## src/rtl/scramble_mod_seq.sv

```systemverilog
// scramble_mod_seq: sequential modulo reducer for the scrambler datapath.
// A latched RW-bit random word is divided by N = MIN_N + mode*STEP.
// The divider is a restoring shift-subtract loop that runs one bit per cycle.
// The remainder is presented as index and the quotient as quotient.
// Handshake: start is accepted in IDLE, busy is high during RUN, and done pulses for one cycle.
module scramble_mod_seq #(
  parameter int RW    = 4,
  parameter int MW    = 2,
  parameter int IW    = 3,
  parameter int MIN_N = 2,
  parameter int STEP  = 2
) (
  input  logic          clk,
  input  logic          rst,
  input  logic          start,
  input  logic [RW-1:0] random,
  input  logic [MW-1:0] mode,
  output logic          busy,
  output logic          done,
  output logic [IW-1:0] index,
  output logic [RW-1:0] quotient
);

  // Remainder/modulus width: one guard bit above the index width.
  localparam int NW    = IW + 1;
  localparam int CW    = (RW > 1) ? $clog2(RW) : 1;
  localparam int MAX_N = MIN_N + ((1 << MW) - 1) * STEP;

  // Reject parameter sets whose modulus table cannot be represented.
  if (MIN_N < 1) begin : g_chk_min_n
    $error("scramble_mod_seq: MIN_N must be >= 1");
  end
  if ((1 << IW) < MAX_N) begin : g_chk_iw
    $error("scramble_mod_seq: IW too small for largest modulus");
  end
  if (RW < 2) begin : g_chk_rw
    $error("scramble_mod_seq: RW must be >= 2");
  end

  typedef enum logic [1:0] {
    S_IDLE = 2'd0,
    S_RUN  = 2'd1,
    S_DONE = 2'd2
  } state_t;

  state_t        state_r;
  logic [RW-1:0] d_r;     // dividend shift register, MSB consumed first
  logic [RW-1:0] q_r;     // quotient accumulator
  logic [NW-1:0] rem_r;   // partial remainder, always < N
  logic [NW-1:0] n_r;     // modulus latched at start
  logic [CW-1:0] cnt_r;   // iterations left minus one

  logic [NW-1:0] n_sel_s;
  logic [NW-1:0] t_s;
  logic [NW-1:0] rem_next_s;
  logic          qbit_s;
  logic [RW-1:0] q_next_s;

  // Modulus selected by mode from the arithmetic table.
  always_comb begin
    n_sel_s = NW'(MIN_N) + NW'(mode) * NW'(STEP);
  end

  // One restoring division step.
  // rem_r < N <= 2^IW, so dropping rem_r's top bit while shifting loses nothing.
  always_comb begin
    t_s        = NW'({rem_r, d_r[RW-1]});
    rem_next_s = t_s;
    qbit_s     = 1'b0;
    if (t_s >= n_r) begin
      rem_next_s = t_s - n_r;
      qbit_s     = 1'b1;
    end else begin
      rem_next_s = t_s;
      qbit_s     = 1'b0;
    end
    q_next_s = RW'({q_r, qbit_s});
  end

  // Control FSM, datapath registers and registered outputs.
  // The final iteration writes straight to index/quotient.
  always_ff @(posedge clk or negedge rst) begin
    if (!rst) begin
      state_r  <= S_IDLE;
      d_r      <= {RW{1'b0}};
      q_r      <= {RW{1'b0}};
      rem_r    <= {NW{1'b0}};
      n_r      <= {NW{1'b0}};
      cnt_r    <= {CW{1'b0}};
      busy     <= 1'b0;
      done     <= 1'b0;
      index    <= {IW{1'b0}};
      quotient <= {RW{1'b0}};
    end else begin
      case (state_r)
        S_IDLE: begin
          done <= 1'b0;
          if (start) begin
            d_r     <= random;
            n_r     <= n_sel_s;
            rem_r   <= {NW{1'b0}};
            q_r     <= {RW{1'b0}};
            cnt_r   <= CW'(RW - 1);
            busy    <= 1'b1;
            state_r <= S_RUN;
          end else begin
            busy    <= 1'b0;
            state_r <= S_IDLE;
          end
        end
        S_RUN: begin
          d_r   <= RW'({d_r, 1'b0});
          rem_r <= rem_next_s;
          q_r   <= q_next_s;
          if (cnt_r == {CW{1'b0}}) begin
            index    <= rem_next_s[IW-1:0];
            quotient <= q_next_s;
            done     <= 1'b1;
            busy     <= 1'b0;
            state_r  <= S_DONE;
          end else begin
            cnt_r   <= cnt_r - CW'(1);
            state_r <= S_RUN;
          end
        end
        S_DONE: begin
          // start is deliberately ignored here, spacing operations RW+2 apart.
          done    <= 1'b0;
          busy    <= 1'b0;
          state_r <= S_IDLE;
        end
        default: begin
          done    <= 1'b0;
          busy    <= 1'b0;
          state_r <= S_IDLE;
        end
      endcase
    end
  end

endmodule
```

## config.mk

```make
export PLATFORM = ihp-sg13g2
export DESIGN_NAME = scramble_mod_seq
export DESIGN_NICKNAME = d
export VERILOG_FILES = /design/src/rtl/scramble_mod_seq.sv
export SDC_FILE = /design/constraint.sdc
export NUM_CORES = 1
export LEC_CHECK = 0
export ABC_AREA = 1
export BUFFER_PORTS_ARGS = -buffer_cell sg13g2_buf_2
export CAP_MARGIN = 20
export CORE_MARGIN = 20
export CORE_UTILIZATION = 36
export CTS_CLUSTER_DIAMETER = 50
export DETAILED_ROUTE_END_ITERATION = 10
export MAX_ROUTING_LAYER = Metal4
export PLACE_DENSITY = 0.57
export SKIP_CTS_REPAIR_TIMING = 1
export SKIP_LAST_GASP = 1
export SYNTH_ARGS = -nofsm -noshare
export SYNTH_HDL_FRONTEND = slang
export SYNTH_SLANG_ARGS = --single-unit
```

## constraint.sdc

```tcl
create_clock -name clk -period 0.9 [get_ports clk]
set_input_delay 0.045 -clock clk [delete_from_list [all_inputs] [get_ports clk]]
set_output_delay 0.045 -clock clk [all_outputs]
set_load 0.01 [all_outputs]
```

## ihp-sg13g2_excerpts/config.mk

```make
# Some lines of ihp-sg13g2/config.mk
# A value set with ?= is a default, which the design's own settings replace.
export DONT_USE_CELLS += \
sg13g2_lgcp_1 \
sg13g2_sighold \
sg13g2_slgcp_1 \
sg13g2_dfrbp_2
export IO_PLACER_V ?= Metal2
export IO_PLACER_H ?= Metal3
export MIN_ROUTING_LAYER    ?= Metal2
export MAX_ROUTING_LAYER    ?= Metal5
```

## ihp-sg13g2_excerpts/tech.lef

```lef
# Some lines of ihp-sg13g2/lef/sg13g2_tech.lef
LAYER Metal1
  TYPE ROUTING ;
  DIRECTION HORIZONTAL ;
  PITCH 0.42 ;
  WIDTH 0.16 ;
END Metal1
LAYER Metal2
  TYPE ROUTING ;
  DIRECTION VERTICAL ;
  PITCH 0.48 ;
  WIDTH 0.20 ;
END Metal2
LAYER Metal3
  TYPE ROUTING ;
  DIRECTION HORIZONTAL ;
  PITCH 0.42 ;
  WIDTH 0.20 ;
END Metal3
LAYER Metal4
  TYPE ROUTING ;
  DIRECTION VERTICAL ;
  PITCH 0.48 ;
  WIDTH 0.20 ;
END Metal4
LAYER Metal5
  TYPE ROUTING ;
  DIRECTION HORIZONTAL ;
  PITCH 0.42 ;
  WIDTH 0.20 ;
END Metal5
# Some lines of ihp-sg13g2/lef/sg13g2_stdcell.lef
SITE CoreSite
  CLASS CORE ;
  SIZE 0.48 BY 3.78 ;
END CoreSite
```

## ihp-sg13g2_excerpts/setRC.tcl

```tcl
# Some lines of ihp-sg13g2/setRC.tcl
# kohm/um and pF/um, for estimates until the routed wires are extracted.
set_layer_rc -layer Metal2 -resistance 2.53519E-03 -capacitance 1.69121E-04
set_layer_rc -layer Metal3 -resistance 1.54329E-03 -capacitance 1.82832E-04
set_layer_rc -layer Metal4 -resistance 6.31424E-04 -capacitance 1.66454E-04
set_layer_rc -layer Metal5 -resistance 6.84051E-04 -capacitance 8.57431E-05
set_wire_rc -signal -resistance 2.07259E-03 -capacitance 1.73072E-04
set_wire_rc -clock -resistance 2.48603E-03 -capacitance 1.44812E-04
```

## ihp-sg13g2_excerpts/cells.lib

```liberty
/* Parts of the Liberty data used for synthesis and timing (excerpt, values as in the source).
   Cells: for some kinds of gate, the type with the most instances after synthesis (run 1). It also
   covers part of the worst setup path after layout (run 1). Some of that path's arcs have their
   delay table, with only the index points near the path's slews and loads. Further tables are
   examples, with their first few index points only. Other cells, attributes and tables are omitted.
   */
/* ihp-sg13g2/lib/sg13g2_stdcell_typ_1p20V_25C.lib */
library (sg13g2_stdcell_typ_1p20V_25C) {
  delay_model : table_lookup;
  capacitive_load_unit (1,pf);
  leakage_power_unit : "1pW";
  time_unit : "1ns";
  voltage_unit : "1V";
  nom_temperature : 25;
  nom_voltage : 1.2;
  operating_conditions (sg13g2_stdcell_typ_1p20V_25C) {
    process : 1;
    temperature : 25;
    voltage : 1.2;
  }
  lu_table_template (TIMING_DELAY_7x7ds1) {
    variable_1 : input_net_transition;
    variable_2 : total_output_net_capacitance;
  }
  power_lut_template (passive_POWER_7x1ds1) {
    variable_1 : input_transition_time;
  }
  cell (sg13g2_buf_1) {
    area : 7.2576;
    pin (X) {
      direction : "output";
      function : "A";
      timing () {
        related_pin : "A";
        timing_sense : positive_unate;
        timing_type : combinational;
        cell_rise (TIMING_DELAY_7x7ds1) {
          index_1 ("0.0186, 0.0966, 0.174");
          index_2 ("0.001, 0.0234, 0.039");
          values ( \
            "0.0497009, 0.115315, 0.158891", \
            "0.0829743, 0.149228, 0.192875", \
            "0.103788, 0.170779, 0.214343" \
          );
        }
      }
    }
    pin (A) {
      direction : "input";
      capacitance : 0.00226339;
    }
  }
  cell (sg13g2_dfrbpq_1) {
    area : 48.9888;
    cell_leakage_power : 510.516;
    pin (Q) {
      direction : "output";
      function : "IQ";
    }
    pin (CLK) {
      direction : "input";
      capacitance : 0.00276968;
      internal_power () {
        rise_power (passive_POWER_7x1ds1) {
          index_1 ("0.0186, 0.0966");
          values ( \
            "0.0110468, 0.0106605" \
          );
        }
      }
    }
    pin (D) {
      direction : "input";
      capacitance : 0.00141962;
    }
    pin (RESET_B) {
      direction : "input";
      capacitance : 0.00508666;
    }
    ff (IQ,IQN) {
      clear : "RESET_B'";
      clocked_on : "CLK";
      next_state : "D";
    }
  }
  cell (sg13g2_dfrbpq_2) {
    area : 50.8032;
    pin (Q) {
      direction : "output";
      function : "IQ";
      timing () {
        related_pin : "CLK";
        timing_sense : non_unate;
        timing_type : rising_edge;
        cell_rise (TIMING_DELAY_7x7ds1) {
          index_1 ("0.0186, 0.0966");
          index_2 ("0.001, 0.0468");
          values ( \
            "0.167479, 0.239245", \
            "0.205028, 0.276785" \
          );
        }
      }
    }
    pin (CLK) {
      direction : "input";
      capacitance : 0.00277906;
    }
    pin (D) {
      direction : "input";
      capacitance : 0.00142328;
    }
    pin (RESET_B) {
      direction : "input";
      capacitance : 0.00513072;
    }
    ff (IQ,IQN) {
      clear : "RESET_B'";
      clocked_on : "CLK";
      next_state : "D";
    }
  }
  cell (sg13g2_inv_1) {
    area : 5.4432;
    cell_leakage_power : 63.0032;
    pin (Y) {
      direction : "output";
      function : "!(A)";
    }
    pin (A) {
      direction : "input";
      capacitance : 0.00286745;
    }
  }
  cell (sg13g2_inv_2) {
    area : 7.2576;
    pin (Y) {
      direction : "output";
      function : "!(A)";
      timing () {
        related_pin : "A";
        timing_sense : negative_unate;
        timing_type : combinational;
        cell_fall (TIMING_DELAY_7x7ds1) {
          index_1 ("0.0186, 0.0966, 0.174");
          index_2 ("0.001, 0.0468");
          values ( \
            "0.0173028, 0.0716669", \
            "0.0342181, 0.117249", \
            "0.0429622, 0.15119" \
          );
        }
      }
    }
    pin (A) {
      direction : "input";
      capacitance : 0.00567488;
    }
  }
  cell (sg13g2_nand2_1) {
    area : 7.2576;
    cell_leakage_power : 81.2456;
    pin (Y) {
      direction : "output";
      function : "!(A*B)";
      timing () {
        related_pin : "A";
        timing_sense : negative_unate;
        timing_type : combinational;
        cell_fall (TIMING_DELAY_7x7ds1) {
          index_1 ("0.0966, 0.174");
          index_2 ("0.001, 0.0234, 0.039");
          values ( \
            "0.0529312, 0.165599, 0.230177", \
            "0.0657727, 0.201198, 0.27019" \
          );
        }
      }
    }
    pin (A) {
      direction : "input";
      capacitance : 0.00288593;
    }
    pin (B) {
      direction : "input";
      capacitance : 0.00297812;
    }
  }
  cell (sg13g2_nor2_2) {
    area : 10.8864;
    pin (Y) {
      direction : "output";
      function : "!(A+B)";
      timing () {
        related_pin : "B";
        timing_sense : negative_unate;
        timing_type : combinational;
        cell_rise (TIMING_DELAY_7x7ds1) {
          index_1 ("0.0186, 0.0966, 0.174");
          index_2 ("0.001, 0.0234");
          values ( \
            "0.0310609, 0.0993172", \
            "0.0515849, 0.133242", \
            "0.062146, 0.161613" \
          );
        }
      }
    }
    pin (A) {
      direction : "input";
      capacitance : 0.00580332;
    }
    pin (B) {
      direction : "input";
      capacitance : 0.00560432;
    }
  }
}
```

[Word-level counts from Yosys, hierarchy flattened]
Cells that the tools add are included.
Word-level totals
  flip-flop bits (word level): 27
  bits of input ports: 9
Cells by class
  $add $sub $neg: 3
  magnitude comparators: 1
  equality and inequality tests: 4
  muxes and demuxes: 18
  reduce and logical (&&, ||, !) cells: 7
Operators with widths (number)
  case mux 3 bit (2 select lines): 2
  case mux 2 bit (2 select lines): 2
  case mux 4 bit (2 select lines): 1
  2-to-1 mux 1 bit: 6
  2-to-1 mux 2 bit: 3
  2-to-1 mux 3 bit: 2
  inequality test 2 bit (second input constant): 3
  AND reduction 2 bit: 3
  adder 2 x 3 -> 4 bit (first input constant): 1
  greater-or-equal comparator 4 bit: 1
  zero test 2 bit: 2
  2-to-1 mux 4 bit: 1
  AND reduction 3 bit: 1
  subtractor 3 bit: 1
  == test 2 x 1 -> 1 bit (second input constant): 1
  case mux 1 bit (2 select lines): 1
  nonzero test 2 bit: 1
  subtractor 2 x 1 -> 2 bit (second input constant): 1

[Depth between registers and ports, before layout]
Gate-level depths: netlist (run 1).
  word-level depth: 3
  depth in mapped cells: 9
  depth with buffers taken out: 9

[Least setup slack after synthesis (run 1)]
Ideal clock, no wire load.
  kind: register to register
  from: reg rem_r[1]
  to: reg rem_r[2]
  arrival: 0.695 ns
  setup slack: 0.088 ns
  cell stages (with the launch flop): 8
  path buffers: 0
  period minus slack after synthesis: 0.812 ns
  path through: dfrbpq_1 xnor2_1 nand2_1 nand2_2 nand2_2 o21ai_1 nand2_1 nand2_1
Between the ends
  longest elaborated chain between the ends: 3
  elaborated cells on any way between the ends: 4
  classes of those cells: 1 x add/sub; 1 x order compare; 2 x mux
RTL lines
  from (decl): RTL line 49  | logic [NW-1:0] rem_r;
  from (signal assigned): RTL line 87  | rem_r <= {NW{1'b0}};
  from (signal assigned): RTL line 101  | rem_r <= {NW{1'b0}};
  from (signal assigned): RTL line 113  | rem_r <= rem_next_s;
  greater-or-equal comparator 4 bit or subtractor 3 bit (tied branches): RTL line 70, 71
  2-to-1 mux 3 bit (*): RTL line 70  | if (t_s >= n_r) begin
  case mux 3 bit (2 select lines) (*): RTL line 95  | case (state_r)
Every way passes the cells marked *; elsewhere a longest branch is shown, timed or not.
A chain may end at the register's enable or synchronous reset.

[Worst setup path in the final report (run 1)]
  from: reg state_r[0]
  to: reg rem_r[0]
Between the ends
  longest elaborated chain between the ends: 3
  elaborated cells on any way between the ends: 6
  classes of those cells: 2 x eq/ne; 1 x mux; 3 x reduce/logical
RTL lines
  from (decl): RTL line 46  | state_t state_r;
  from (signal assigned): RTL line 84  | state_r <= S_IDLE;
  from (signal assigned): RTL line 105  | state_r <= S_RUN;
  from (signal assigned): RTL line 108  | state_r <= S_IDLE;
  == test 2 x 1 -> 1 bit or zero test 2 bit (tied branches): RTL line 95
  nonzero test 2 bit (no line) or inequality test 2 bit (tied branches)
  AND reduction 2 bit (no line)
Several ways; a longest one is shown, not always the timed one.

[The excerpt's cells in the synthesized netlist (run 1)]
Cells by type
  dfrbpq_1: number 26, total area 1273.7 µm²
  nand2_1: number 26, total area 188.7 µm²
  inv_1: number 13, total area 70.8 µm²
  nor2_2: number 3, total area 32.7 µm²
  inv_2: number 2, total area 14.5 µm²
  buf_1: number 1, total area 7.3 µm²
  other types (14): number 44, total area 451.8 µm²
  all cells: number 115, total area 2039.4 µm²

[Slew, load and delay along the final worst setup path (run 1)]
With extracted wires. A load is pins plus wire; the timer also models wire resistance, so a delay can differ from the table's value at that load.
Start of the path
  kind: register to register
  clock arrival at the launching flip-flop: 0.1871 ns
Arc by arc
  dfrbpq_2: timing arc CLK to Q, transitions rise to rise, input wire delay 0.0000 ns, input slew 0.0468 ns, fanout 2, load capacitance 0.0131 pF, arc delay 0.2000 ns, output arrival 0.3872 ns
  inv_2: timing arc A to Y, transitions rise to fall, input wire delay 0.0001 ns, input slew 0.0402 ns, fanout 1, load capacitance 0.0060 pF, arc delay 0.0287 ns, output arrival 0.4159 ns
  nor2_2: timing arc B to Y, transitions fall to rise, input wire delay 0.0000 ns, input slew 0.0186 ns, fanout 2, load capacitance 0.0148 pF, arc delay 0.0730 ns, output arrival 0.4890 ns
  buf_1: timing arc A to X, transitions rise to rise, input wire delay 0.0001 ns, input slew 0.0771 ns, fanout 4, load capacitance 0.0152 pF, arc delay 0.1164 ns, output arrival 0.6055 ns
  buf_1: timing arc A to X, transitions rise to rise, input wire delay 0.0001 ns, input slew 0.0705 ns, fanout 8, load capacitance 0.0356 pF, arc delay 0.1720 ns, output arrival 0.7776 ns
  nand2_1: timing arc A to Y, transitions rise to fall, input wire delay 0.0002 ns, input slew 0.1506 ns, fanout 1, load capacitance 0.0056 pF, arc delay 0.0886 ns, output arrival 0.8663 ns
  o21ai_1: timing arc B1 to Y, transitions fall to rise, input wire delay 0.0001 ns, input slew 0.0645 ns, fanout 1, load capacitance 0.0029 pF, arc delay 0.0478 ns, output arrival 0.9142 ns
End of the path
  arrival: 0.9142 ns
  data required time: 0.9596 ns
  setup slack: 0.0455 ns

==> results.toml, run 1 <==
[run_status]
status = "finished, final reports clean"

[place]
portBuffers = 17
placed_area_mm2 = 0.002304
post-dp-hpwl_um = 2568
gp_congestion = 0.6063
place_inst = 145

[global_routing]
gr-total-overflow = 0
grt.total_usage = 0.04958
grt_max_degree = 9
grt_antenna_before_repair = 0
grt_pass1_wl_um = 5306
grt_pass1_vias = 890

[routing]
vias_per_cell = 5.408
wire_per_inst_um = 20.77
dr.pass1.iters = 3
via_count = 849
route.antenna.remaining_nets = 0
first_iter_violations = 51
wl_um = 3261
drc = 0

[synthesis]
ys_warn_count = 1
ys_seq_area_frac = 0.6246
ys_types = 20
synthCells = 115
synthesis.nets = 124
ys_ff_latch = 26
syn_area_mm2 = 0.002039
avgSynthCellArea_um2 = 17.73

[floorplan]
placementRows = 19
die_height_um = 115.3
design.die.area_mm2 = 0.01329
dieWidth_um = 115.3
nWellTaps = 0
core_mm2 = 0.005378
ios = 18
initial_core_util = 0.3792

[cts]
ctsHtreeMaxLevel = 2
numCtsBuffers = 5
cts.clk_slew.worst_paths_ps = 50
clock_latency_ps = 190
cts_tree = "built"
clkSinkCount = 26
cts_root_buf = "buf_4"
clockBufferDepth = 2

[setup_path]
rrSetupSlack_ps = 50
crit_slowest_cell = "dfrbpq_2"
max_stage_delay_ps = 200
cp.required_ps = 960
critPathMaxFanout = 8
path_common_cell = "buf_1"
critPathCaptureType = "register"
start_kind = "register"
regToRegEndpoint = "rem_r[0]"
crit_path_cell_trace = "inv_2 -> nor2_2 -> buf_1 -> buf_1 -> nand2_1 -> o21ai_1"
cp_data_arrival_time_ps = 910
worstSetupPathType = "register to register"
reg2reg_from = "state_r[0]"
ff2ff_path_depth = 6

[sta]
worstMarginPinSlew_ps = 232.8
relSlewSlack = 0.9071
layout_min_cycle_time_ps = 854.5
finalCritPeriodShare = 0.9495
whs_ps = 25.57
clock-skew-final_ps = 1.397
maxSlewViolCount = 0
setup_viol = 0
rsz0062_at_grt = "yes"
clock.fmax_mhz = 1170
finalHoldViolCount = 0
drv_fanout = 0

[layout]
drive_gt1_frac = 0.2484
area_delta_synth_final_pct = 20.28
layout.nets = 166
final_cells = 157
antenna_cells = 0
postLayoutCellArea_mm2 = 0.002453
fillers = 344

[min_path]
hold_class = "input port to register"
whs_endpoint = "d_r[0]"
worstHoldStart = "random[0]"
whs_path_depth = 3

[power_and_ir_drop]
p_leak_nw = 190.7
ir_drop_v = 0.01069
power_density_mw_per_mm2 = 1725

[flow_run]
maxCapViolations = 0
[how the worst max path moves through the flow]
stage	startpoint	endpoint	slack, ps
finish	state_r[0]	rem_r[0]	50
global route	n_r[2]	index[2]	-50
CTS	rem_r[1]	index[2]	-30
detailed placement	rem_r[1]	rem_r[2]	-10
global placement	rem_r[1]	index[2]	-10
floorplan	rem_r[1]	rem_r[2]	90
[cell type report]
cell class,instances,area [um^2],area share
repair buffers,36,317.5,0.1294
inverters,16,101.6,0.04142
clock buffers,5,72.58,0.02959
multi-input cells,72,669.5,0.2729
flip-flops and latches,26,1281,0.5222
clock inverters,2,10.89,0.004438
[cells in the mapped netlist]
master	number	area [um^2]
dfrbpq_1	26	1274
nand2_1	26	188.7
inv_1	13	70.76
o21ai_1	11	99.79
nor2_1	6	43.55
a21oi_1	5	45.36
a221oi_1	3	43.55
nand2b_1	3	27.22
nor2_2	3	32.66
nor3_1	3	27.22
xnor2_1	3	43.55
a21o_1	2	25.40
inv_2	2	14.52
nand2_2	2	21.77
nand3_1	2	18.14
a21oi_2	1	14.52
buf_1	1	7.258
inv_4	1	10.89
mux2_1	1	18.14
nand3b_1	1	12.70
[metrics by stage]
step / setup TNS, ps / worst slack (ps) / util / total power [mW]
floorplan: 0 / 88.40 / - / 3.235
global placement: -23.06 / -12.49 / 0.4285 / 3.695
detailed placement: -20.12 / -11.94 / 0.4285 / 3.734
CTS: -45.15 / -25.09 / 0.4440 / 4.183
global route: -90.13 / -48.20 / 0.4561 / 4.509
finish: 0 / 45.48 / 0.4561 / 4.230
[state kept, by name (all words and copies together), names as in the netlist]
name and cells:
quotient 4, busy 1, state_r 2, done 1, rem_r 3, n_r 3
q_r 3, d_r 4, cnt_r 2, index 3
[cell families (layout without fill, tap and decap cells)]
| family | after synthesis | in the layout | synth area share |
|---|---|---|---|
| muxes | 1 | 1 | 0.008897 |
| and+or+nand+nor | 46 | 46 | 0.1824 |
| buffers and inverters | 17 | 59 | 0.05071 |
| DFF | 26 | 26 | 0.6246 |
| xor gates and xnor gates | 3 | 3 | 0.02135 |
| AOI/OAI and AO/OA | 22 | 22 | 0.1121 |
[per-layer routing]
metal	routed length (um)	GRT usage	vias to the layer above
Metal1	-	-	484
Metal3	1469	0.05906	2
Metal5	0	-	-
Metal2	1781	0.08637	363
Metal4	9	0	0
[layout by cell type, fill, tap and decap left out]
| cell type | count |
|---|---|
| nor3_1 | 3 |
| nand3_1 | 2 |
| xnor2_1 | 3 |
| dlygate4sd3_1 | 1 |
| buf_1 | 17 |
| buf_4 | 5 |
| buf_8 | 1 |
| a221oi_1 | 3 |
| nor2_2 | 3 |
| a21o_1 | 2 |
| a21oi_2 | 1 |
| nand2_2 | 4 |
| o21ai_1 | 11 |
| a21oi_1 | 5 |
| nand3b_1 | 1 |
| inv_4 | 2 |
| inv_2 | 2 |
| dfrbpq_2 | 4 |
| dfrbpq_1 | 22 |
| nand2_1 | 24 |
| nand2b_1 | 3 |
| buf_2 | 17 |
| mux2_1 | 1 |
| nor2_1 | 6 |
| inv_1 | 14 |
[where the power goes]
group / switching [mW] / total, mW / internal [mW]
Sequential: 0.159 / 2.44 / 2.28
Clock: 0.234 / 0.446 / 0.212
Combinational: 0.757 / 1.34 / 0.587
[critical path, delay by kind of cell (launching register included)]
family                 cells  cell delay (ps)
AND/OR/NAND/NOR            2              160
buffers and inverters      3              320
AO/OA/AOI/OAI              1               50
flip-flops                 1              200
Power figures use the tool's default switching activity.
==> run 2: changes to the inputs <==
--- a/config.mk
+++ b/config.mk
@@ -9,11 +9,11 @@
 export BUFFER_PORTS_ARGS = -buffer_cell sg13g2_buf_2
 export CAP_MARGIN = 20
 export CORE_MARGIN = 20
-export CORE_UTILIZATION = 36
+export CORE_UTILIZATION = 50
 export CTS_CLUSTER_DIAMETER = 50
 export DETAILED_ROUTE_END_ITERATION = 10
 export MAX_ROUTING_LAYER = Metal4
-export PLACE_DENSITY = 0.57
+export PLACE_DENSITY = 0.75
 export SKIP_CTS_REPAIR_TIMING = 1
 export SKIP_LAST_GASP = 1
 export SYNTH_ARGS = -nofsm -noshare
==> results.toml, run 2 (synthesized netlist as in run 1, its figures left out) <==
[run_status]
status = "finished with violations"
violations = "negative setup slack"

[min_path]
hold_class = "input port to register"
whs_path_depth = 3
worstHoldStart = "mode[1]"
whs_endpoint = "n_r[3]"

[cts]
clock_latency_ps = 200
clkSinkCount = 26
numCtsBuffers = 5
clockBufferDepth = 2
cts.clk_slew.worst_paths_ps = 70
cts_root_buf = "buf_2"
cts_tree = "built"
ctsHtreeMaxLevel = 2

[global_routing]
grt_pass1_wl_um = 5140
grt_max_degree = 9
grt_pass1_vias = 865
grt_antenna_before_repair = 0
grt.total_usage = 0.06178
gr-total-overflow = 0

[setup_path]
critPathCaptureType = "register"
cp_data_arrival_time_ps = 1010
worstSetupPathType = "register to register"
start_kind = "register"
ff2ff_path_depth = 7
cp_top_family = "simple AND/OR/NAND/NOR gates"
reg2reg_from = "n_r[2]"
regToRegEndpoint = "index[2]"
rrSetupSlack_ps = -20
critical_path_depth = 7
critPathMaxFanout = 4
cp.required_ps = 990
crit_path_cell_trace = "xnor2_1 -> nand2_1 -> nand2_2 -> nand2_2 -> o21ai_1 -> nand2_1 -> nand2_1"
crit_slowest_cell = "dfrbpq_2"
max_stage_delay_ps = 220
path_common_cell = "nand2_1"
cp_num_buf_inv = 0

[floorplan]
placementRows = 16
die_height_um = 103.9
dieWidth_um = 103.9
ios = 18
initial_core_util = 0.5322
core_mm2 = 0.003832
nWellTaps = 0
design.die.area_mm2 = 0.01079

[sta]
finalHoldViolCount = 0
rsz0062_at_grt = "yes"
clock.fmax_mhz = 1088
worst_slack_ps = -19.20
worstMarginPinSlew_ps = 226.1
fin_setup_tns_ps = -28.13
relSlewSlack = 0.9098
setup_viol = 2
layout_min_cycle_time_ps = 919.2
maxSlewViolCount = 0
clock-skew-final_ps = 6.367
finalCritPeriodShare = 1.021
drv_fanout = 0

[layout]
area_delta_synth_final_pct = 19.22
antenna_cells = 0
reg.largest.list = "d_r (4), quotient (4)"
postLayoutCoreUtil = 0.6345
layout_common_cells = "26 x buf_2, 24 x nand2_1, 22 x dfrbpq_1"
postLayoutCellArea_mm2 = 0.002431
drive_gt1_frac = 0.2722
layout_commonest_cell = "buf_2"
layout.nets = 167

[flow_run]
maxCapViolations = 0

[place]
portBuffers = 17
post-dp-hpwl_um = 2399
gp_congestion = 0.5777
placed_area_mm2 = 0.002273
dp_slack_ps = -9.144

[routing]
route.antenna.remaining_nets = 0
drc = 0
dr.pass1.iters = 4
via_count = 893
first_iter_violations = 54
wire_per_inst_um = 21.11
wl_um = 3336
vias_per_cell = 5.652

[power_and_ir_drop]
ir_drop_v = 0.01688
power_density_mw_per_mm2 = 1697
p_leak_nw = 100.9
-- run 2: cell types whose count changed in the layout (fill, tap and decap cells not counted) --
cell	delta
inv_1	-1
buf_2	+9
inv_2	+2
buf_1	-3
inv_4	-1
buf_4	-5
dlygate4sd3_1	+1
buf_8	-1
-- run 2: layout make-up --
class                           count  area (um^2)
Fill cell                         192         1401
Timing Repair Buffer               37        324.8
Inverter                           16        99.79
Multi-Input combinational cell     72        669.5
Clock inverter                      2        10.89
Clock buffer                        5        45.36
Sequential cell                    26         1281
-- run 2: metal layers --
metal   GRT usage  wire length (um)
Metal5          -                 0
Metal2     0.1216              1868
Metal4          0               131
Metal3    0.06324              1336
-- run 2: where the power goes --
group | switching, mW | internal (mW) | total (mW)
clock network | 0.222 | 0.118 | 0.340
logic | 0.767 | 0.586 | 1.35
registers | 0.163 | 2.27 | 2.43
total | 1.15 | 2.97 | 4.13
-- run 2: worst min-delay path, delay by kind of cell --
kind	cells	cell delay (ps)
AOI/OAI and AO/OA	1	40
and+or+nand+nor	1	40
buffers and inverters	1	60
-- run 2: how the worst max path moves through the flow --
stage                   from        to  slack [ps]
finish                n_r[2]  index[2]         -20
CTS                 rem_r[1]  index[2]         -40
floorplan           rem_r[1]  rem_r[2]          90
global placement    rem_r[1]  rem_r[2]         -10
global route          n_r[2]  index[2]         -60
detailed placement  rem_r[1]  index[2]          -9
-- run 2: stage by stage --
step / instances / power (mW) / hold slack [ps]
final: 158 / 4.126 / 21.70
after detailed placement: 143 / 3.677 / 208.0
after global routing: 158 / 4.371 / 3.427
after CTS: 150 / 4.003 / -11.80
after global placement: 143 / 3.641 / 201.6
after floorplan: 115 / 3.235 / 117.2
==> run 3: changes to the inputs <==
==> constraint.sdc (replaced) <==
create_clock -name clk -period 0.9 [get_ports clk]
set_input_delay 0.135 -clock clk [delete_from_list [all_inputs] [get_ports clk]]
set_output_delay 0.135 -clock clk [all_outputs]
set_load 0.01 [all_outputs]
==> results.toml, run 3 (synthesized netlist as in run 1, its figures left out) <==
[layout]
antenna_cells = 0
layout_common_cells = "26 x buf_2, 23 x dfrbpq_1, 20 x nand2_1"
drive_gt1_frac = 0.2885
reg.largest.list = "d_r (4), quotient (4)"
layout_commonest_cell = "buf_2"
postLayoutCellArea_mm2 = 0.002410
area_delta_synth_final_pct = 18.15
layout.nets = 165
fillers = 198

[sta]
clock-skew-final_ps = 8.100
rsz0062_at_grt = "yes"
worstMarginPinSlew_ps = 167.3
finalCritPeriodShare = 1.013
setup_viol = 4
worst_slack_ps = -11.54
clock.fmax_mhz = 1097
maxSlewViolCount = 0
relSlewSlack = 0.9333
drv_fanout = 0
fin_setup_tns_ps = -23.43
layout_min_cycle_time_ps = 911.5
finalHoldViolCount = 0

[setup_path]
endpoint = "index[2]"
path_common_cell = "nand2_1"
start_kind = "register"
rrSetupSlack_ps = -10
cp_top_family = "simple AND/OR/NAND/NOR gates"
critPathLaunch = "n_r[2]"
crit_slowest_cell = "dfrbpq_2"
critPathCaptureType = "register"
critPathMaxFanout = 4
cp_data_arrival_time_ps = 1000
worstSetupPathType = "register to register"
ff2ff_path_depth = 7
cp_num_buf_inv = 0
max_stage_delay_ps = 210
cp.required_ps = 990
regToRegEndpoint = "index[2]"
reg2reg_from = "n_r[2]"
crit_path_cell_trace = "xnor2_1 -> nand2_1 -> nand2_2 -> nand2_2 -> o21ai_1 -> nand2_1 -> nand2_1"
critical_path_depth = 7

[place]
gp_congestion = 0.5777
portBuffers = 17
placed_area_mm2 = 0.002277
post-dp-hpwl_um = 2403

[cts]
clock_latency_ps = 200
clockBufferDepth = 2
cts.clk_slew.worst_paths_ps = 70
clkSinkCount = 26
cts_tree = "built"
ctsHtreeMaxLevel = 2
numCtsBuffers = 5
cts_root_buf = "buf_2"

[floorplan]
initial_core_util = 0.5322
placementRows = 16
ios = 18
core_mm2 = 0.003832
dieWidth_um = 103.9
nWellTaps = 0
die_height_um = 103.9
design.die.area_mm2 = 0.01079

[routing]
dr.pass1.iters = 2
route.antenna.remaining_nets = 0
vias_per_cell = 5.481
first_iter_violations = 34
via_count = 855
drc = 0
wire_per_inst_um = 20.40
wl_um = 3183

[global_routing]
grt.total_usage = 0.06042
gr-total-overflow = 0
grt_pass1_vias = 894
grt_antenna_before_repair = 0
grt_pass1_wl_um = 5011
grt_max_degree = 9

[power_and_ir_drop]
p_clk_frac = 0.082
p_int_mw = 2.971
combinationalPowerShare = 0.335
pwr-share-seq = 0.583
p_total_mw = 4.138
power_density_mw_per_mm2 = 1717
p_leak_nw = 100.8
ir_drop_v = 0.008722
switchingPower_mw = 1.167
switching_share = 0.2820

[run_status]
violations = "negative setup slack"
status = "finished with violations"

[flow_run]
maxCapViolations = 0

[min_path]
hold_class = "input port to register"
run 3: layout make-up:
class | instances | area, um^2 | share of cell area
Inverter | 16 | 97.98 | 0.04066
Timing Repair Buffer | 35 | 292.1 | 0.1212
Clock inverter | 2 | 10.89 | 0.004518
Multi-Input combinational cell | 72 | 684.0 | 0.2839
Sequential cell | 26 | 1279 | 0.5309
Clock buffer | 5 | 45.36 | 0.01883
run 3: stage by stage:
stage | setup slack (ps) | hold WS, ps | utilization | std cells
5_1_grt | -95.37 | 70.44 | 0.6288 | 156
3_5_place_dp | -24.84 | 280.2 | 0.5942 | 143
3_3_place_gp | -14.95 | 276.4 | 0.5942 | 143
6_report | -11.54 | 89.01 | 0.6288 | 156
2_1_floorplan | 88.40 | 207.2 | - | 115
4_1_cts | -53.78 | 75.21 | 0.6089 | 150
run 3: layer usage:
layer,wire length (um),vias up,GRT usage
Metal5,0,-,-
Metal4,55,0,0
Metal3,1264,6,0.06559
Metal2,1863,379,0.1138
Metal1,-,470,-
run 3: worst min path at each step:
stage                start           to  cells after the start
2_1_floorplan      mode[0]       n_r[1]                      1
3_3_place_gp   quotient[0]  quotient[0]                      2
3_5_place_dp   quotient[0]  quotient[0]                      2
4_1_cts            mode[0]       n_r[1]                      2
5_1_grt            mode[0]       n_r[1]                      2
6_report           mode[0]       n_r[1]                      2
run 3: power groups by stage:
stage          combinational [mW]  sequential [mW]  clock (mW)
2_1_floorplan               0.787             2.45           0
3_3_place_gp                 1.21             2.44           0
3_5_place_dp                 1.24             2.44           0
4_1_cts                      1.24             2.41       0.349
5_1_grt                      1.55             2.45       0.386
6_report                     1.39             2.41       0.338
run 3: worst reg2reg max path, stage by stage (launching register included):
cell and delay, ps:
dfrbpq_2 210, xnor2_1 120, nand2_1 90, nand2_2 50
nand2_2 70, o21ai_1 140, nand2_1 80, nand2_1 30
